$ cat src/rtl/maze_game_if.sv
// Player-facing signal bundle for maze_game: direction requests in, game status out.
interface maze_game_if #(
  parameter int ROWS       = 4,
  parameter int COLS       = 4,
  parameter int MOVE_LIMIT = 12
);
  localparam int ROW_W   = $clog2(ROWS);
  localparam int COL_W   = $clog2(COLS);
  localparam int MOVES_W = $clog2(MOVE_LIMIT + 1);

  logic               n;
  logic               s;
  logic               e;
  logic               w;
  logic [ROW_W-1:0]   row;
  logic [COL_W-1:0]   col;
  logic               sword;
  logic               slain;
  logic [MOVES_W-1:0] moves;
  logic               d;
  logic               win;

  modport master (
    output n, s, e, w,
    input  row, col, sword, slain, moves, d, win
  );

  modport slave (
    input  n, s, e, w,
    output row, col, sword, slain, moves, d, win
  );
endinterface

$ cat src/rtl/maze_game.sv
// Grid adventure controller: walk the grid, grab the sword, slay the dragon, reach the exit.
// Optional accepted-move budget enabled by defining MAZE_GAME_MOVE_LIMIT_EN.
module maze_game #(
  parameter int ROWS       = 4,
  parameter int COLS       = 4,
  parameter int START_ROW  = 0,
  parameter int START_COL  = 0,
  parameter int SWORD_ROW  = 3,
  parameter int SWORD_COL  = 0,
  parameter int DRAGON_ROW = 3,
  parameter int DRAGON_COL = 3,
  parameter int EXIT_ROW   = 0,
  parameter int EXIT_COL   = 3,
  parameter int MOVE_LIMIT = 12
) (
  input  logic         clock,
  input  logic         R,
  maze_game_if.slave   bus
);
  localparam int ROW_W   = $clog2(ROWS);
  localparam int COL_W   = $clog2(COLS);
  localparam int MOVES_W = $clog2(MOVE_LIMIT + 1);

  localparam logic [ROW_W-1:0] ROW_MAX  = ROW_W'(ROWS - 1);
  localparam logic [COL_W-1:0] COL_MAX  = COL_W'(COLS - 1);
  localparam logic [ROW_W-1:0] START_R  = ROW_W'(START_ROW);
  localparam logic [COL_W-1:0] START_C  = COL_W'(START_COL);
  localparam logic [ROW_W-1:0] SWORD_R  = ROW_W'(SWORD_ROW);
  localparam logic [COL_W-1:0] SWORD_C  = COL_W'(SWORD_COL);
  localparam logic [ROW_W-1:0] DRAGON_R = ROW_W'(DRAGON_ROW);
  localparam logic [COL_W-1:0] DRAGON_C = COL_W'(DRAGON_COL);
  localparam logic [ROW_W-1:0] EXIT_R   = ROW_W'(EXIT_ROW);
  localparam logic [COL_W-1:0] EXIT_C   = COL_W'(EXIT_COL);

  if (ROWS < 2 || COLS < 2) begin : g_bad_dims
    $error("maze_game: ROWS and COLS must both be at least 2");
  end
  if (START_ROW < 0 || START_ROW >= ROWS || START_COL < 0 || START_COL >= COLS ||
      SWORD_ROW < 0 || SWORD_ROW >= ROWS || SWORD_COL < 0 || SWORD_COL >= COLS ||
      DRAGON_ROW < 0 || DRAGON_ROW >= ROWS || DRAGON_COL < 0 || DRAGON_COL >= COLS ||
      EXIT_ROW < 0 || EXIT_ROW >= ROWS || EXIT_COL < 0 || EXIT_COL >= COLS) begin : g_bad_coord
    $error("maze_game: a room coordinate lies outside the grid");
  end
  if ((START_ROW == SWORD_ROW && START_COL == SWORD_COL) ||
      (START_ROW == DRAGON_ROW && START_COL == DRAGON_COL) ||
      (START_ROW == EXIT_ROW && START_COL == EXIT_COL) ||
      (SWORD_ROW == DRAGON_ROW && SWORD_COL == DRAGON_COL) ||
      (SWORD_ROW == EXIT_ROW && SWORD_COL == EXIT_COL) ||
      (DRAGON_ROW == EXIT_ROW && DRAGON_COL == EXIT_COL)) begin : g_bad_rooms
    $error("maze_game: start, sword, dragon and exit rooms must all be distinct");
  end

  typedef enum logic [1:0] {
    PLAY = 2'd0,
    DEAD = 2'd1,
    WON  = 2'd2
  } state_t;

  state_t             state_q, state_d;
  logic [ROW_W-1:0]   row_q, row_d;
  logic [COL_W-1:0]   col_q, col_d;
  logic               sword_q, sword_d;
  logic               slain_q, slain_d;
  logic [MOVES_W-1:0] moves_q, moves_d;
  logic               d_q, d_d;
  logic               win_q, win_d;

  logic               valid_req;
  logic               blocked;
  logic               accept;
  logic [ROW_W-1:0]   tgt_row;
  logic [COL_W-1:0]   tgt_col;
  logic               at_sword;
  logic               at_dragon;
  logic               at_exit;

  always_comb begin
    state_d   = state_q;
    row_d     = row_q;
    col_d     = col_q;
    sword_d   = sword_q;
    slain_d   = slain_q;
    moves_d   = moves_q;
    d_d       = d_q;
    win_d     = win_q;
    tgt_row   = row_q;
    tgt_col   = col_q;

    valid_req = $onehot({bus.n, bus.s, bus.e, bus.w});
    blocked   = (bus.n && row_q == '0) || (bus.s && row_q == ROW_MAX) ||
                (bus.e && col_q == COL_MAX) || (bus.w && col_q == '0);

    if (bus.n) tgt_row = row_q - 1'b1;
    if (bus.s) tgt_row = row_q + 1'b1;
    if (bus.e) tgt_col = col_q + 1'b1;
    if (bus.w) tgt_col = col_q - 1'b1;

    accept    = valid_req && !blocked && (state_q == PLAY);
    at_sword  = (tgt_row == SWORD_R)  && (tgt_col == SWORD_C);
    at_dragon = (tgt_row == DRAGON_R) && (tgt_col == DRAGON_C);
    at_exit   = (tgt_row == EXIT_R)   && (tgt_col == EXIT_C);

    if (accept) begin
      row_d = tgt_row;
      col_d = tgt_col;
      if (at_sword) sword_d = 1'b1;
      // Rooms are distinct, so the sword can never be picked up on the dragon move.
      if (at_dragon && !slain_q) begin
        if (sword_q) begin
          slain_d = 1'b1;
        end else begin
          state_d = DEAD;
          d_d     = 1'b1;
        end
      end
      if (at_exit && slain_q) begin
        state_d = WON;
        win_d   = 1'b1;
      end
`ifdef MAZE_GAME_MOVE_LIMIT_EN
      moves_d = moves_q + 1'b1;
      // Running out of moves only kills a player who did not just win.
      if (moves_d == MOVES_W'(MOVE_LIMIT) && state_d != WON) begin
        state_d = DEAD;
        d_d     = 1'b1;
      end
`else
      moves_d = '0;
`endif
    end
  end

  always_ff @(posedge clock or posedge R) begin
    if (R) begin
      state_q <= PLAY;
      row_q   <= START_R;
      col_q   <= START_C;
      sword_q <= 1'b0;
      slain_q <= 1'b0;
      moves_q <= '0;
      d_q     <= 1'b0;
      win_q   <= 1'b0;
    end else begin
      state_q <= state_d;
      row_q   <= row_d;
      col_q   <= col_d;
      sword_q <= sword_d;
      slain_q <= slain_d;
      moves_q <= moves_d;
      d_q     <= d_d;
      win_q   <= win_d;
    end
  end

  assign bus.row   = row_q;
  assign bus.col   = col_q;
  assign bus.sword = sword_q;
  assign bus.slain = slain_q;
  assign bus.moves = moves_q;
  assign bus.d     = d_q;
  assign bus.win   = win_q;
endmodule

$ cat src/flat_wrapper.sv
// flat-port wrapper written by rule: the top's interface ports become plain ports
module maze_game_flat 
#(
  parameter int ROWS       = 4,
  parameter int COLS       = 4,
  parameter int START_ROW  = 0,
  parameter int START_COL  = 0,
  parameter int SWORD_ROW  = 3,
  parameter int SWORD_COL  = 0,
  parameter int DRAGON_ROW = 3,
  parameter int DRAGON_COL = 3,
  parameter int EXIT_ROW   = 0,
  parameter int EXIT_COL   = 3,
  parameter int MOVE_LIMIT = 12
)
  (clock, R, bus_n, bus_s, bus_e, bus_w, bus_row, bus_col, bus_sword, bus_slain, bus_moves, bus_d, bus_win);
  maze_game_if #(.ROWS(ROWS), .COLS(COLS), .MOVE_LIMIT(MOVE_LIMIT)) bus_i ();
  input  logic clock;
  input  logic R;
  input wire logic [$bits(bus_i.n)-1:0] bus_n;
  input wire logic [$bits(bus_i.s)-1:0] bus_s;
  input wire logic [$bits(bus_i.e)-1:0] bus_e;
  input wire logic [$bits(bus_i.w)-1:0] bus_w;
  output wire logic [$bits(bus_i.row)-1:0] bus_row;
  output wire logic [$bits(bus_i.col)-1:0] bus_col;
  output wire logic [$bits(bus_i.sword)-1:0] bus_sword;
  output wire logic [$bits(bus_i.slain)-1:0] bus_slain;
  output wire logic [$bits(bus_i.moves)-1:0] bus_moves;
  output wire logic [$bits(bus_i.d)-1:0] bus_d;
  output wire logic [$bits(bus_i.win)-1:0] bus_win;
  assign bus_i.n = bus_n;
  assign bus_i.s = bus_s;
  assign bus_i.e = bus_e;
  assign bus_i.w = bus_w;
  assign bus_row = bus_i.row;
  assign bus_col = bus_i.col;
  assign bus_sword = bus_i.sword;
  assign bus_slain = bus_i.slain;
  assign bus_moves = bus_i.moves;
  assign bus_d = bus_i.d;
  assign bus_win = bus_i.win;
  maze_game #(.ROWS(ROWS), .COLS(COLS), .START_ROW(START_ROW), .START_COL(START_COL), .SWORD_ROW(SWORD_ROW), .SWORD_COL(SWORD_COL), .DRAGON_ROW(DRAGON_ROW), .DRAGON_COL(DRAGON_COL), .EXIT_ROW(EXIT_ROW), .EXIT_COL(EXIT_COL), .MOVE_LIMIT(MOVE_LIMIT)) u_core (.clock(clock), .R(R), .bus(bus_i));
endmodule
$ cat config.mk
export PLATFORM = ihp-sg13g2
export DESIGN_NAME = maze_game_flat
export DESIGN_NICKNAME = d
export VERILOG_FILES = /design/src/rtl/maze_game_if.sv /design/src/rtl/maze_game.sv /design/src/flat_wrapper.sv
export SDC_FILE = /design/constraint.sdc
export NUM_CORES = 1
export LEC_CHECK = 0
export ABC_AREA = 1
export BUFFER_PORTS_ARGS = -buffer_cell sg13g2_buf_2
export CAP_MARGIN = 10
export CORE_AREA = 20 20 83 86
export DETAILED_ROUTE_END_ITERATION = 8
export DIE_AREA = 0 0 103 106
export PLACE_DENSITY = 0.57
export RECOVER_POWER = 25
export SYNTH_ARGS = -nofsm -noshare
export SYNTH_HDL_FRONTEND = slang
export SYNTH_SLANG_ARGS = --single-unit
$ cat constraint.sdc
create_clock -name clock -period 2.4 [get_ports clock]
set_clock_uncertainty 0.1 [all_clocks]
set_input_delay 0.36 -clock clock [delete_from_list [all_inputs] [get_ports clock]]
set_output_delay 0.36 -clock clock [all_outputs]
set_load 0.02 [all_outputs]
$ cat ihp-sg13g2_excerpts/config.mk
# Excerpt of ihp-sg13g2/config.mk
# The design's config.mk overrides what is set with ?=.
export DONT_USE_CELLS += \
sg13g2_lgcp_1 \
sg13g2_sighold \
sg13g2_slgcp_1 \
sg13g2_dfrbp_2
export MIN_ROUTING_LAYER    ?= Metal2
export MAX_ROUTING_LAYER    ?= Metal5
$ cat ihp-sg13g2_excerpts/tech.lef
# Excerpt of ihp-sg13g2/lef/sg13g2_tech.lef
LAYER Metal2
  TYPE ROUTING ;
  DIRECTION VERTICAL ;
  PITCH 0.48 ;
  WIDTH 0.20 ;
END Metal2
LAYER Metal3
  TYPE ROUTING ;
  DIRECTION HORIZONTAL ;
  PITCH 0.42 ;
  WIDTH 0.20 ;
END Metal3
LAYER Metal4
  TYPE ROUTING ;
  DIRECTION VERTICAL ;
  PITCH 0.48 ;
  WIDTH 0.20 ;
END Metal4
LAYER Metal5
  TYPE ROUTING ;
  DIRECTION HORIZONTAL ;
  PITCH 0.42 ;
  WIDTH 0.20 ;
END Metal5
# Excerpt of ihp-sg13g2/lef/sg13g2_stdcell.lef
SITE CoreSite
  CLASS CORE ;
  SIZE 0.48 BY 3.78 ;
END CoreSite
$ cat ihp-sg13g2_excerpts/setRC.tcl
# Excerpt of ihp-sg13g2/setRC.tcl
# kohm/um and pF/um, for estimates until the routed wires are extracted.
set_layer_rc -layer Metal2 -resistance 2.53519E-03 -capacitance 1.69121E-04
set_layer_rc -layer Metal3 -resistance 1.54329E-03 -capacitance 1.82832E-04
set_layer_rc -layer Metal4 -resistance 6.31424E-04 -capacitance 1.66454E-04
set_layer_rc -layer Metal5 -resistance 6.84051E-04 -capacitance 8.57431E-05
set_wire_rc -signal -resistance 2.07259E-03 -capacitance 1.73072E-04
set_wire_rc -clock -resistance 2.48603E-03 -capacitance 1.44812E-04
$ cat ihp-sg13g2_excerpts/cells.lib
/* An excerpt, not the whole library; the values are those that the flow read. Cells: for some kinds
   of gate, the type with the most instances after synthesis of the first run. It also covers part
   of the worst setup path after synthesis of the first run. Delay tables are given for some arcs of
   that path. Further tables are examples, with their first few index points only. Everything else
   is left out. */
/* ihp-sg13g2/lib/sg13g2_stdcell_typ_1p20V_25C.lib */
library (sg13g2_stdcell_typ_1p20V_25C) {
  delay_model : table_lookup;
  capacitive_load_unit (1,pf);
  leakage_power_unit : "1pW";
  time_unit : "1ns";
  voltage_unit : "1V";
  nom_temperature : 25;
  nom_voltage : 1.2;
  operating_conditions (sg13g2_stdcell_typ_1p20V_25C) {
    process : 1;
    temperature : 25;
    voltage : 1.2;
  }
  power_lut_template (POWER_7x7ds1) {
    variable_1 : input_transition_time;
    variable_2 : total_output_net_capacitance;
  }
  lu_table_template (TIMING_DELAY_7x7ds1) {
    variable_1 : input_net_transition;
    variable_2 : total_output_net_capacitance;
  }
  power_lut_template (passive_POWER_7x1ds1) {
    variable_1 : input_transition_time;
  }
  cell (sg13g2_dfrbpq_1) {
    area : 48.9888;
    cell_leakage_power : 510.516;
    pin (Q) {
      direction : "output";
      function : "IQ";
    }
    pin (CLK) {
      direction : "input";
      capacitance : 0.00276968;
      rise_capacitance : 0.00296935;
      fall_capacitance : 0.00253673;
      internal_power () {
        rise_power (passive_POWER_7x1ds1) {
          index_1 ("0.0186, 0.0966");
          values ( \
            "0.0110468, 0.0106605" \
          );
        }
      }
    }
    pin (D) {
      direction : "input";
      capacitance : 0.00141962;
      rise_capacitance : 0.00140953;
      fall_capacitance : 0.00142972;
    }
    pin (RESET_B) {
      direction : "input";
      capacitance : 0.00508666;
      rise_capacitance : 0.00509659;
      fall_capacitance : 0.00507838;
    }
    ff (IQ,IQN) {
      clear : "RESET_B'";
      clocked_on : "CLK";
      next_state : "D";
    }
  }
  cell (sg13g2_inv_1) {
    area : 5.4432;
    cell_leakage_power : 63.0032;
    pin (Y) {
      direction : "output";
      function : "!(A)";
    }
    pin (A) {
      direction : "input";
      capacitance : 0.00286745;
      rise_capacitance : 0.0029192;
      fall_capacitance : 0.00281571;
    }
  }
  cell (sg13g2_inv_2) {
    area : 7.2576;
    pin (Y) {
      direction : "output";
      function : "!(A)";
      timing () {
        related_pin : "A";
        timing_sense : negative_unate;
        timing_type : combinational;
        cell_fall (TIMING_DELAY_7x7ds1) {
          index_1 ("0.0186, 0.0966, 0.174, 0.3294, 0.6408, 1.263, 2.5074");
          index_2 ("0.001, 0.0468, 0.078, 0.1296, 0.216, 0.36, 0.6");
          values ( \
            "0.0173028, 0.0716669, 0.106156, 0.163123, 0.258475, 0.417396, 0.68226", \
            "0.0342181, 0.117249, 0.15504, 0.213225, 0.308645, 0.46743, 0.732307", \
            "0.0429622, 0.15119, 0.195612, 0.259395, 0.357625, 0.516723, 0.781222", \
            "0.0539328, 0.201876, 0.259013, 0.336465, 0.4471, 0.613105, 0.878538", \
            "0.0687964, 0.27678, 0.354385, 0.456963, 0.594909, 0.787725, 1.07158", \
            "0.0883517, 0.380479, 0.491683, 0.632519, 0.819937, 1.06572, 1.40555", \
            "0.113438, 0.515765, 0.676644, 0.88139, 1.14059, 1.48104, 1.92428" \
          );
        }
      }
    }
    pin (A) {
      direction : "input";
      capacitance : 0.00567488;
      rise_capacitance : 0.0057764;
      fall_capacitance : 0.00557335;
    }
  }
  cell (sg13g2_nand2_1) {
    area : 7.2576;
    cell_leakage_power : 81.2456;
    pin (Y) {
      direction : "output";
      function : "!(A*B)";
      internal_power () {
        related_pin : "B";
        rise_power (POWER_7x7ds1) {
          index_1 ("0.0186, 0.0966, 0.174");
          index_2 ("0.001, 0.0234");
          values ( \
            "0.00191815, 0.00206323", \
            "0.00176814, 0.00192937", \
            "0.00188254, 0.00186873" \
          );
        }
      }
    }
    pin (A) {
      direction : "input";
      capacitance : 0.00288593;
      rise_capacitance : 0.00292764;
      fall_capacitance : 0.00284422;
    }
    pin (B) {
      direction : "input";
      capacitance : 0.00297812;
      rise_capacitance : 0.00309603;
      fall_capacitance : 0.0028602;
    }
  }
  cell (sg13g2_nand2_2) {
    area : 10.8864;
    pin (Y) {
      direction : "output";
      function : "!(A*B)";
      timing () {
        related_pin : "A";
        timing_sense : negative_unate;
        timing_type : combinational;
        cell_rise (TIMING_DELAY_7x7ds1) {
          index_1 ("0.0186, 0.0966, 0.174, 0.3294, 0.6408, 1.263, 2.5074");
          index_2 ("0.001, 0.0468, 0.078, 0.1296, 0.216, 0.36, 0.6");
          values ( \
            "0.0204448, 0.0866931, 0.130066, 0.201709, 0.321519, 0.521535, 0.854174", \
            "0.0389719, 0.129352, 0.17423, 0.246253, 0.366263, 0.566894, 0.898911", \
            "0.0479238, 0.162963, 0.213153, 0.287989, 0.408361, 0.608127, 0.94122", \
            "0.0586559, 0.215349, 0.278572, 0.365618, 0.493871, 0.696396, 1.0294", \
            "0.0700427, 0.290943, 0.376267, 0.490198, 0.644725, 0.866484, 1.20814", \
            "0.0791267, 0.387389, 0.510154, 0.665455, 0.870482, 1.14542, 1.53377", \
            "0.0791996, 0.503868, 0.678895, 0.90381, 1.19155, 1.56492, 2.05927" \
          );
        }
      }
    }
    pin (A) {
      direction : "input";
      capacitance : 0.00559162;
      rise_capacitance : 0.00568422;
      fall_capacitance : 0.00549903;
    }
    pin (B) {
      direction : "input";
      capacitance : 0.00571313;
      rise_capacitance : 0.00595231;
      fall_capacitance : 0.00547395;
    }
  }
  cell (sg13g2_nor2_1) {
    area : 7.2576;
    cell_leakage_power : 82.9235;
    pin (Y) {
      direction : "output";
      function : "!(A+B)";
    }
    pin (A) {
      direction : "input";
      capacitance : 0.00304068;
      rise_capacitance : 0.00301218;
      fall_capacitance : 0.00306918;
    }
    pin (B) {
      direction : "input";
      capacitance : 0.00291906;
      rise_capacitance : 0.00299277;
      fall_capacitance : 0.00284534;
    }
  }
  cell (sg13g2_o21ai_1) {
    area : 9.072;
    cell_leakage_power : 126.64;
    pin (Y) {
      direction : "output";
      function : "!((A1+A2)*B1)";
    }
    pin (A1) {
      direction : "input";
      capacitance : 0.00337155;
      rise_capacitance : 0.00346418;
      fall_capacitance : 0.00327892;
    }
    pin (A2) {
      direction : "input";
      capacitance : 0.0033406;
      rise_capacitance : 0.00352754;
      fall_capacitance : 0.00315366;
    }
    pin (B1) {
      direction : "input";
      capacitance : 0.00320963;
      rise_capacitance : 0.00329962;
      fall_capacitance : 0.00311964;
    }
  }
}
### Word level (Yosys, flattened, before mapping)

Cells that the tools add are included.

* flip-flop bits (word level): 10
* output and inout port bits: 12

* $add $sub $neg: 7
* equality and inequality tests: 6
* mux-type cells: 7
* bitwise logic cells: 1
* reduce and logical (&&, ||, !) cells: 27

Operator list (number)
* $mux 2: 7
* $logic_and 1x1->1: 11
* $logic_not 2->1: 5
* $reduce_and 3->1: 3
* $eq 2x2->1 const B: 4
* $add 1x1->2: 2
* $add 2x1->2 const B: 2
* $reduce_and 2->1: 2
* $sub 2x1->2 const B: 2
* $add 3x3->3: 1
* $eq 3x1->1 const B: 1
* $logic_or 1x1->1: 3
* $logic_not 1->1: 2
* $ne 2x2->1 const B: 1
* $reduce_bool 2->1: 1
* $not 1->1: 1

### Longest topological paths before layout

Gate-level depths: netlist of the first run.

* word-level depth: 9
* depth in mapped cells: 9

### Worst setup path after synthesis of the first run

OpenSTA, ideal clock, no wires.

* kind: input port to flip-flop
* start: in bus_s
* end: reg u_core.d_q (netlist: u_core.bus.d)
* setup time: 0.119 ns
* arrival time: 0.881 ns
* required time: 2.181 ns
* path slack: 1.301 ns
* stages: 9
* cells stage by stage: nand2_2 inv_2 nand2_2 nand2_2 nor2_2 nand2_2 nor2_2 nand3_1 nand2_1

* cells in the longest elaborated chain, start to end: 8
* elaborated cells on any way between the ends: 15

RTL lines
* from (decl): line flat_wrapper.sv:21 `input wire logic [$bits(bus_i.s)-1:0] bus_s;`
* parallel branches: the longest is 7 deep, another holds $add 3x3->3
* $reduce_and 3->1 (no line) (*)
* to (signal assigned): line maze_game.sv:141 `d_q <= 1'b0;`
* to (signal assigned): line maze_game.sv:150 `d_q <= d_d;`
* to (decl): line maze_game.sv:65 `logic d_q, d_d;`

Every way passes the cells marked *.
A chain may end at the register's enable or synchronous reset.

### Final worst setup path of the first run

* start: reg u_core.col_q[0] (netlist: u_core.bus.col[0])
* end: reg u_core.d_q (netlist: u_core.bus.d)

* cells in the longest elaborated chain, start to end: 8
* elaborated cells on any way between the ends: 17

RTL lines
* from (decl): line maze_game.sv:61 `logic [COL_W-1:0] col_q, col_d;`
* from (signal assigned): line maze_game.sv:146 `col_q <= col_d;`
* parallel branches: the longest is 7 deep, another holds $add 2x1->2
* $reduce_and 3->1 (no line) (*)

Marks and branches as above.

### Use of the excerpt's cells after synthesis of the first run

Cells by type
* nand2_1: number 14, area 101.6 um^2
* dfrbpq_1: number 10, area 489.9 um^2
* inv_1: number 10, area 54.4 um^2
* nand2_2: number 7, area 76.2 um^2
* nor2_1: number 6, area 43.5 um^2
* o21ai_1: number 5, area 45.4 um^2
* inv_2: number 2, area 14.5 um^2
* types not in the excerpt (9): number 29, area 281.2 um^2
* total: number 83, area 1106.8 um^2

### Worst setup path after synthesis of the first run, arc by arc

OpenSTA, ideal clock, no wires.

* kind: input port to flip-flop
* input arrival: 0.3600 ns

Arcs
* nand2_2: pins B->Y, transitions fall->rise, input transition 0.0000 ns, fanout 3, load 0.0120 pF, cell delay 0.0335 ns, output arrival 0.3935 ns
* inv_2: pins A->Y, transitions rise->fall, input transition 0.0509 ns, fanout 2, load 0.0083 pF, cell delay 0.0349 ns, output arrival 0.4284 ns
* nand2_2: pins A->Y, transitions fall->rise, input transition 0.0244 ns, fanout 1, load 0.0057 pF, cell delay 0.0288 ns, output arrival 0.4572 ns
* nand2_2: pins A->Y, transitions rise->fall, input transition 0.0409 ns, fanout 1, load 0.0058 pF, cell delay 0.0450 ns, output arrival 0.5022 ns
* nor2_2: pins A->Y, transitions fall->rise, input transition 0.0341 ns, fanout 1, load 0.0057 pF, cell delay 0.0583 ns, output arrival 0.5605 ns
* nand2_2: pins A->Y, transitions rise->fall, input transition 0.0481 ns, fanout 8, load 0.0295 pF, cell delay 0.1032 ns, output arrival 0.6637 ns
* nor2_2: pins A->Y, transitions fall->rise, input transition 0.1004 ns, fanout 3, load 0.0088 pF, cell delay 0.0892 ns, output arrival 0.7529 ns
* nand3_1: pins A->Y, transitions rise->fall, input transition 0.0611 ns, fanout 2, load 0.0057 pF, cell delay 0.0876 ns, output arrival 0.8405 ns
* nand2_1: pins A->Y, transitions fall->rise, input transition 0.0778 ns, fanout 1, load 0.0014 pF, cell delay 0.0401 ns, output arrival 0.8806 ns

* arrival time: 0.8806 ns
* required time: 2.1814 ns
* path slack: 1.3008 ns

==> flow_metrics.tcl, run 1 <==
set metrics [dict create \
    die_area_mm2 0.0109 \
    dp_cells 96 \
    crit_fanout 7 \
    post-synth-top-area-cell "dfrbpq_1" \
    numCtsBuffers 3 \
    crit_path_end_kind "register" \
    startpoint_type "register" \
    drv_cap 0 \
    dr_wl_metal4_um 5 \
    grt_usage_pct 2.70 \
    wl_per_cell_um 20.0 \
    fmax_ghz 0.880 \
    drc 0 \
    final_common_cell "buf_2" \
    tap_cells 0 \
    synth.avg_cell_area_um2 13.3 \
    grt_max_degree 9 \
    synth-seq-cells 10 \
    place.port_buffers 13 \
    dp_hpwl_um 1680 \
    crit_arrival_ps 1080 \
    crit_path_top_delay_cell "dfrbpq_1" \
    synth.distinct_cells 16 \
    tightestPinTransition_ps 230 \
    setup_ws_ps 1260 \
    vias 506 \
    ctsResizeCount 0 \
    slew_headroom_pct 90.8 \
    via_per_inst 5.11 \
    antenna_found_initial 0 \
    pre_cts_ws_ps 1100 \
    wirelength_um 1980 \
    firstDrtPassIters 2 \
    synth_comb_area_leader "simple AND/OR/NAND/NOR gates" \
    area_delta_synth_final_pct 13.1 \
    crit_required_ps 2340 \
    synth-simple-area-share_pct 33.6 \
    synthMuxAreaShare_pct 0 \
    ant_nets 0 \
    final-setup-viol-count 0 \
    postCtsSetupRepairBufs 0 \
    insertion_delay_ps 160 \
    grt_pass1_wl_um 3140 \
    cts_hold_buf 0 \
    dr_wl_metal3_um 856 \
    status "finished clean" \
    die_x_um 103 \
    synth-xor-area-share_pct 5.25 \
    grt_pass1_vias 536 \
    overflow 0 \
    power_leakage_nw 160 \
    layoutNonFillerInstCount 99 \
    synthTopCellsByArea "dfrbpq_1, nand2_1, nand2_2, nand3_1, inv_1" \
    ios 18 \
    power_w 0.000292 \
    core_mm2 0.00377 \
    hp-class "reg2reg" \
    drt_iter0_drc 23 \
    syn_inst 83 \
    diodes 0 \
    fin_tns_setup_ps 0 \
    nFillCells 265 \
    wl_metal2_um 1120 \
    clk_pin_slew_ps 60 \
    crit_type "reg2reg" \
    synth_warnings 1 \
    clock-sinks 10 \
    syn-cell-area_mm2 0.00111 \
    htree_levels 1 \
    drv_fanout 0 \
    synth_compound_area_share_pct 7.38 \
    final_nets 107 \
    worstHoldStart "u_core.bus.d$_DFFE_PP0P_" \
    r2r_start "u_core.bus.col[0]$_DFFE_PP0P_" \
    rsz0062_at_grt "no" \
    cts.path.max_buffers 2 \
    yosysTopAreaCellShare_pct 44.3 \
    routabilityCongestion 0.490 \
    ir_worst_vdd_mv 1.51 \
    ys_seq_area_share_pct 44.3 \
    start_util_pct 29.3 \
    crit_chain "xor2_1, o21ai_1, nor3_1, nand3_1, nand2_1" \
    finalCriticalPeriod_ps 1140 \
    timing.final.crit_share_pct 47.3 \
    final_core_util_pct 33.2 \
    fp-row-count 16 \
    worstSetupStartpoint "u_core.bus.col[0]$_DFFE_PP0P_" \
    critPathMaxStageDelay_ps 270 \
    layout-drive-gt1-share_pct 28.3 \
    finalMaxSlewViolations 0 \
    die_height_um 106 \
    tritoncts "done" \
    final_cell_mix "buf_2, nand2_1, inv_1, dfrbpq_1, nand3_1" \
    root_buffer "buf_2" \
    hold_viol 0 \
    powerDensity_mw_per_mm2 233 \
]
-- cell families (layout without fill, tap and decap cells) --
| family | after synthesis | after routing |
|---|---|---|
| other | 1 | 4 |
| and+or+nand+nor | 43 | 43 |
| AOI/OAI and AO/OA | 9 | 9 |
| DFF | 10 | 10 |
| xor gates and xnor gates | 4 | 4 |
| buffers and inverters | 16 | 29 |
-- synthesized netlist by cell type --
| cell type | n |
|---|---|
| buf_1 | 4 |
| nand2b_1 | 3 |
| xnor2_1 | 1 |
| inv_1 | 10 |
| nand2_1 | 14 |
| xor2_1 | 3 |
| tielo | 1 |
| nor2_1 | 6 |
| nor3_1 | 2 |
| nand2_2 | 7 |
| a21oi_1 | 4 |
| nor2_2 | 3 |
| inv_2 | 2 |
| o21ai_1 | 5 |
| dfrbpq_1 | 10 |
| nand3_1 | 8 |
-- registers in the layout, summed over array words and instances (netlist names) --
name,count
u_core.bus.col,2
u_core.bus.d,1
u_core.bus.row,2
u_core.bus.slain,1
u_core.bus.sword,1
u_core.bus.win,1
u_core.state_q,2
-- worst max-delay path: cells and delay by family (launching register included) --
| family | cells | cell delay [ps] |
|---|---|---|
| compound gates | 1 | 140 |
| flops | 1 | 270 |
| xor+xnor | 1 | 140 |
| simple gates | 3 | 370 |
-- through the flow --
stage / hold slack, ps / area (um2)
2_1_floorplan: 163 / 1130
3_3_place_gp: 175 / 1220
3_5_place_dp: 175 / 1220
4_1_cts: 197 / 1250
5_1_grt: 211 / 1250
6_report: 193 / 1250
-- worst paths after layout --
| path | cells after the start | slack (ps) | to |
|---|---|---|---|
| setup / recovery | 5 | 1260 | u_core.bus.d$_DFFE_PP0P_ |
| hold / removal | 2 | 190 | u_core.bus.d$_DFFE_PP0P_ |
| setup reg to reg | 5 | 1260 | u_core.bus.d$_DFFE_PP0P_ |
| hold reg to reg | 2 | 190 | u_core.bus.d$_DFFE_PP0P_ |
| max in group asynchronous | 3 | 1570 | u_core.bus.col[1]$_DFFE_PP0P_ |
| min in group asynchronous | 2 | 420 | u_core.bus.win$_DFFE_PP0P_ |
-- power by group --
part           internal [W]  switching [W]  total [W]
combinational    0.00000745      0.0000153  0.0000228
clock             0.0000249      0.0000352  0.0000602
sequential         0.000209              0   0.000209
-- layout make-up --
type	instances	area (um2)	area share, %
clock buffer	3	27.2	2.17
tie	4	29.0	2.32
multi-input combinational	56	512	40.9
inverter	12	68.9	5.51
timing repair buffer	14	125	10.0
sequential	10	490	39.1
-- per-layer routing --
layer   vias up  share of wire [%]  track usage (%)
Metal1      293                  -                -
Metal2      211                 57             6.99
Metal3        2                 43             4.21
Metal4        0               0.25                0
Metal5        -                  0                0
No activity file was read; power rests on OpenSTA's default activity.
==> run 2, diff against run 1 <==
- ABC_AREA: 1 -> 0
- clock period: 2.4 -> 0.95 ns (I/O delays scaled with it)
==> run 2 against run 1 <==
Effect of this change:
- the flow now finishes with violations (setup timing)
- first-iteration DRC count is 26% lower
- maximum frequency is 7.4% higher
- final cell count is 9.1% higher
- critical endpoint is now u_core.bus.slain$_DFFE_PP0P_
- highest routed layer unchanged
==> flow_metrics.tcl, run 2 <==
set metrics [dict create \
    synth-simple-area-share_pct 25.8 \
    wl_metal2_um 1090 \
    diodes 0 \
    cts_hold_buf 0 \
    tap_cells 0 \
    grt_pass1_wl_um 3110 \
    vias 543 \
    dp_hpwl_um 1690 \
    powerDensity_mw_per_mm2 546 \
    cts.path.max_buffers 2 \
    synth-xor-area-share_pct 8.19 \
    clock-sinks 10 \
    start_util_pct 28.2 \
    power_leakage_nw 148 \
    crit_type "reg2reg" \
    numCtsBuffers 3 \
    antenna_found_initial 0 \
    final_common_cell "buf_1" \
    fp-row-count 16 \
    design_area_mm2 0.00141 \
    timing.final.crit_share_pct 111 \
    placed_area_mm2 0.00133 \
    core_mm2 0.00377 \
    overflow 0 \
    violations "setup timing" \
    tightestPinTransition_ps 202 \
    crit_arrival_ps 1000 \
    via_per_inst 5.03 \
    slew_headroom_pct 91.9 \
    die_x_um 103 \
    final_core_util_pct 37.3 \
    synth.avg_cell_area_um2 15.2 \
    post-synth-top-area-cell "dfrbpq_1" \
    layout-drive-gt1-share_pct 24.1 \
    routabilityCongestion 0.487 \
    crit_family "simple AND/OR/NAND/NOR gates" \
    yosysMostFrequentCell "dfrbpq_1" \
    die_height_um 106 \
    dr_wl_metal3_um 920 \
    hold_viol 0 \
    clk_pin_slew_ps 60 \
    area_delta_synth_final_pct 32.3 \
    synth_compound_area_share_pct 10.4 \
    synth-seq-cells 10 \
    insertion_delay_ps 160 \
    netlist_top_cells_count "dfrbpq_1, nor2_1, inv_1, o21ai_1" \
    ir_worst_vdd_mv 1.53 \
    synth_warnings 1 \
    hp-class "in2async" \
    finalCriticalPeriod_ps 1060 \
    grt_max_degree 8 \
    yosysTopAreaCellShare_pct 46.1 \
    wl_per_cell_um 18.8 \
    tritoncts "done" \
    crit_fanout 6 \
    root_buffer "buf_2" \
    critPathMaxStageDelay_ps 220 \
    fin_tns_setup_ps -725 \
    pre_cts_ws_ps -137 \
    htree_levels 1 \
    ys_seq_area_share_pct 46.1 \
    drt_iter0_drc 17 \
    firstDrtPassIters 4 \
    final_nets 115 \
    cp.buffers_inverters 2 \
    crit_required_ps 900 \
    syn_inst 70 \
    ios 18 \
    power_w 0.000767 \
    rsz0062_at_grt "yes" \
    drv_fanout 0 \
    place.port_buffers 13 \
    finalMaxSlewViolations 0 \
    wirelength_um 2030 \
    final-setup-viol-count 9 \
    grt_pass1_vias 532 \
    grt_usage_pct 2.64 \
    crit_path_top_delay_cell "dfrbpq_2" \
    synth-main-ff-cell "dfrbpq_1" \
    synthMuxAreaShare_pct 3.58 \
    dr_wl_metal4_um 28 \
    setup_ws_ps -108 \
    drv_cap 0 \
    status "complete, but fails checks" \
    crit_chain "buf_1, nor2b_2, a21oi_1, o21ai_1, buf_1, nand4_1, nand2b_1" \
    final_cell_mix "buf_1, buf_2, nor2_1" \
    die_area_mm2 0.0109 \
    synth.distinct_cells 23 \
    fmax_ghz 0.946 \
    synth_comb_area_leader "simple AND/OR/NAND/NOR gates" \
    crit_path_end_kind "register" \
    ant_nets 0 \
    syn-cell-area_mm2 0.00106 \
    cp_common_cell "buf_1" \
    drc 0 \
    synthTopCellsByArea "dfrbpq_1, nor2_1, xnor2_1, o21ai_1, a22oi_1" \
    startpoint_type "register" \
]
[run 2: cell types whose count changed after synthesis, sizes merged, moves of 2 or more]
cell / change
a21oi: -3
a22oi: +4
and2: +2
inv: -7
mux2: +2
nand2: -17
nand3: -5
nand3b: +2
nand4: +2
nor2b: +3
or2: +2
xnor2: +3
[run 2: through the flow]
step                hold slack (ps)  std cells
finish                          176        108
global route                    183        108
CTS                             181        106
detailed placement              173        101
global placement                172        101
floorplan                       160         73
[run 2: worst paths after layout]
path / endpoint / cells past startpoint / slack, ps / from
max in group asynchronous: u_core.bus.d$_DFFE_PP0P_ / 3 / 420 / R
setup reg to reg: u_core.bus.slain$_DFFE_PP0P_ / 7 / -110 / u_core.bus.col[1]$_DFFE_PP0P_
hold / removal: u_core.bus.col[1]$_DFFE_PP0P_ / 2 / 180 / R
setup / recovery: u_core.bus.slain$_DFFE_PP0P_ / 7 / -110 / u_core.bus.col[1]$_DFFE_PP0P_
hold reg to reg: u_core.bus.win$_DFFE_PP0P_ / 2 / 180 / u_core.bus.win$_DFFE_PP0P_
min in group clock: u_core.bus.win$_DFFE_PP0P_ / 2 / 180 / u_core.bus.win$_DFFE_PP0P_
[run 2: routing by layer]
metal | up-vias | share of wire [%] | track usage, %
Metal2 | 225 | 53 | 6.39
Metal4 | 0 | 1.4 | 0
Metal1 | 312 | - | -
Metal5 | - | 0 | 0
Metal3 | 6 | 45 | 4.44
[run 2: cell type report]
type,instances,area (um2)
clock buffers,4,34.5
flip-flops and latches,10,495
tie cells,4,29.0
fillers,276,2370
repair buffers,35,303
multi-input cells,50,517
inverters,5,27.2
[run 2: cells by family (layout without fill, tap and decap cells)]
group                     after synthesis  count (layout)
xor gates and xnor gates                6               6
other                                   1               4
muxes                                   2               2
and+or+nand+nor                        31              31
AOI/OAI and AO/OA                      11              11
buffers and inverters                   9              44
DFF                                    10              10
[run 2: timing repair]
item | in CTS | in global routing
pin swaps | 6 | 3
setup endpoints to repair | 9 | 10
hold endpoints to repair | 0 | 0
setup buffers | 1 | 2
resized for setup | 2 | 2
gates cloned | 0 | 0
[run 2: power by group]
| part | internal [W] | switching [W] | total, W |
|---|---|---|---|
| Combinational | 0.0000289 | 0.0000331 | 0.0000621 |
| Sequential | 0.000548 | 0 | 0.000548 |
| Clock | 0.0000744 | 0.0000828 | 0.000157 |
| Total | 0.000651 | 0.000116 | 0.000767 |
[run 2: worst register-to-register path, stage by stage (launching register included)]
cell and delay [ps]:
dfrbpq_2 220, buf_1 80, nor2b_2 60, a21oi_1 40, o21ai_1 160, buf_1 110, nand4_1 120, nand2b_1 50
==> run 3, diff against run 2 <==
- ABC_AREA: 0 -> not set
- PLACE_DENSITY: 0.57 -> not set
- SKIP_LAST_GASP: not set -> 1
==> run 3 against run 2 <==
Effect of this change:
- the flow still finishes with violations (setup timing)
- global-route usage rose by 0.067 points
- critical endpoint is now u_core.state_q[0]$_DFFE_PP0P_
- via count rose by 0.55%
- sequential power barely moved
- core utilization fell by 0.096 points
- routed wire length fell by 2.2%
- register-to-register slack improved by 40 ps
- count of clock-buffer cells in the layout did not move
- clock power barely moved
- sequential share of layout area rose by 0.091 points
==> flow_metrics.tcl, run 3 (synthesis gave the netlist of run 2 again) <==
set metrics [dict create \
    status "complete, but fails checks" \
    violations "setup timing" \
    gr-usage-metal4_pct 0 \
    clock_power_share_pct 20.8 \
    numCtsBuffers 3 \
    die_x_um 103 \
    fp-row-count 16 \
    startpoint_type "register" \
    whs_ps 191 \
    drt_iter0_drc 19 \
    switching_share_pct 15.2 \
    gr-usage-metal3_pct 4.61 \
    whs_path_depth 1 \
    crit_path_end_kind "register" \
    fmax_ghz 0.986 \
    finalCriticalPeriod_ps 1010 \
    final-setup-viol-count 8 \
    drv_cap 0 \
    multi_input_area_um2 517 \
    area_delta_synth_final_pct 31.9 \
    die_height_um 106 \
    grt_pass1_wl_um 3180 \
    grt_pass1_vias 524 \
    power_w 0.000767 \
    place.port_buffers 13 \
    drv_fanout 0 \
    via_per_inst 5.15 \
    wl_metal2_um 973 \
    antenna_found_initial 0 \
    tritoncts "done" \
    timing.final.crit_share_pct 107 \
    crit_required_ps 890 \
    dr_wl_metal3_um 988 \
    ir_worst_vdd_mv 1.17 \
    p_seq_share_pct 71.4 \
    root_buffer "buf_2" \
    insertion_delay_ps 160 \
    ios 18 \
    worstRegToRegCells 6 \
    crit_type "reg2reg" \
    top_usage_layer "Metal2" \
    cts.path.max_buffers 2 \
    overflow 0 \
    use_metal2_pct 6.48 \
    switchingPower_w 0.000117 \
    nFillCells 252 \
    slew_headroom_pct 92.6 \
    vias 546 \
    dr_wl_metal4_um 28 \
    drc 0 \
    clk_pin_slew_ps 60 \
    clock-sinks 10 \
    final_common_cell "buf_2" \
    power_leakage_nw 154 \
    layout-drive-gt1-share_pct 25.5 \
    grt_usage_pct 2.71 \
    finalMaxSlewViolations 0 \
    grt_max_degree 8 \
    hold_viol 0 \
    min_to "u_core.bus.d$_DFFE_PP0P_" \
    core_mm2 0.00377 \
    dp_hpwl_um 1720 \
    tap_cells 0 \
    wl_per_cell_um 18.8 \
    ant_nets 0 \
    firstDrtPassIters 4 \
    p_int_w 0.000650 \
    crit_arrival_ps 950 \
    seqCellArea_um2 495 \
    comb_power_share_pct 7.8 \
    start_util_pct 28.2 \
    r2r_start "u_core.bus.col[0]$_DFFE_PP0P_" \
    crit_fanout 7 \
    die_area_mm2 0.0109 \
    htree_levels 1 \
    routabilityCongestion 0.508 \
    tightestPinTransition_ps 186 \
    setup_ws_ps -64.6 \
    final_nets 113 \
    hp-class "reg2reg" \
    diodes 0 \
    worst-r2r-setup-slack_ps -60 \
    r2r_end "u_core.state_q[0]$_DFFE_PP0P_" \
    final_cell_mix "buf_2, buf_1, nor2_1, dfrbpq_1" \
    rsz0062_at_grt "yes" \
    wirelength_um 1990 \
    worstHoldStart "u_core.bus.d$_DFFE_PP0P_" \
    powerDensity_mw_per_mm2 547 \
]
## run 3: cell types whose count changed in the layout (fill, tap and decap cells not counted), sizes merged
cell	delta
buf	-2
## run 3: repair_timing
item                                    in CTS  in global routing
gates resized for setup                      3                  2
setup buffers                                1                  0
hold buffers                                 0                  0
hold endpoints to repair                     0                  0
endpoints found under the setup margin       9                 10
cloned                                       0                  0
pin swaps                                    4                  1
## run 3: how the worst max path moves through the flow
stage | start | to | cells past startpoint
6_report | u_core.bus.col[0]$_DFFE_PP0P_ | u_core.state_q[0]$_DFFE_PP0P_ | 6
5_1_grt | u_core.bus.col[1]$_DFFE_PP0P_ | u_core.bus.d$_DFFE_PP0P_ | 6
4_1_cts | u_core.bus.col[1]$_DFFE_PP0P_ | u_core.state_q[0]$_DFFE_PP0P_ | 6
3_5_place_dp | bus_w | u_core.bus.row[0]$_DFFE_PP0P_ | 7
3_3_place_gp | bus_w | u_core.bus.col[1]$_DFFE_PP0P_ | 7
2_1_floorplan | u_core.bus.col[1]$_DFFE_PP0P_ | u_core.bus.row[0]$_DFFE_PP0P_ | 5
## run 3: worst max-delay path: stages, from the launching register on
cell      delay, ps
dfrbpq_2        200
or2_1            80
a22oi_1          80
o21ai_1         100
buf_2           120
nand4_1         150
nand2b_1         70
## run 3: final cells by class
class                      count  share of cell area, %
multi-input combinational     50                   36.9
sequential                    10                   35.3
timing repair buffer          33                   21.3
clock buffer                   4                   2.46
tie                            4                   2.07
inverter                       5                   1.94
## run 3: metal layers
metal,vias to the layer above,part of all wire (%)
Metal4,0,1.4
Metal5,-,0
Metal1,306,-
Metal2,232,49
Metal3,8,50
## run 3: power by group through the flow
stage	registers (W)	clock network [W]	logic, W
global placement	0.000556	0	0.0000584
CTS	0.000547	0.000161	0.0000592
detailed placement	0.000556	0	0.0000590
finish	0.000548	0.000160	0.0000595
global route	0.000546	0.000173	0.0000660
floorplan	0.000556	0	0.0000354
## run 3: stage by stage
stage,worst slack [ps],cell area (um2),TNS (ps),util (%),cells
after global routing,-181,1400,-1260,37.2,106
final,-64.6,1400,-331,37.2,106
after floorplan,-137,1090,-953,-,73
after CTS,-82.0,1390,-453,36.7,106
after detailed placement,-142,1340,-986,35.4,101
after global placement,-111,1340,-811,35.4,101
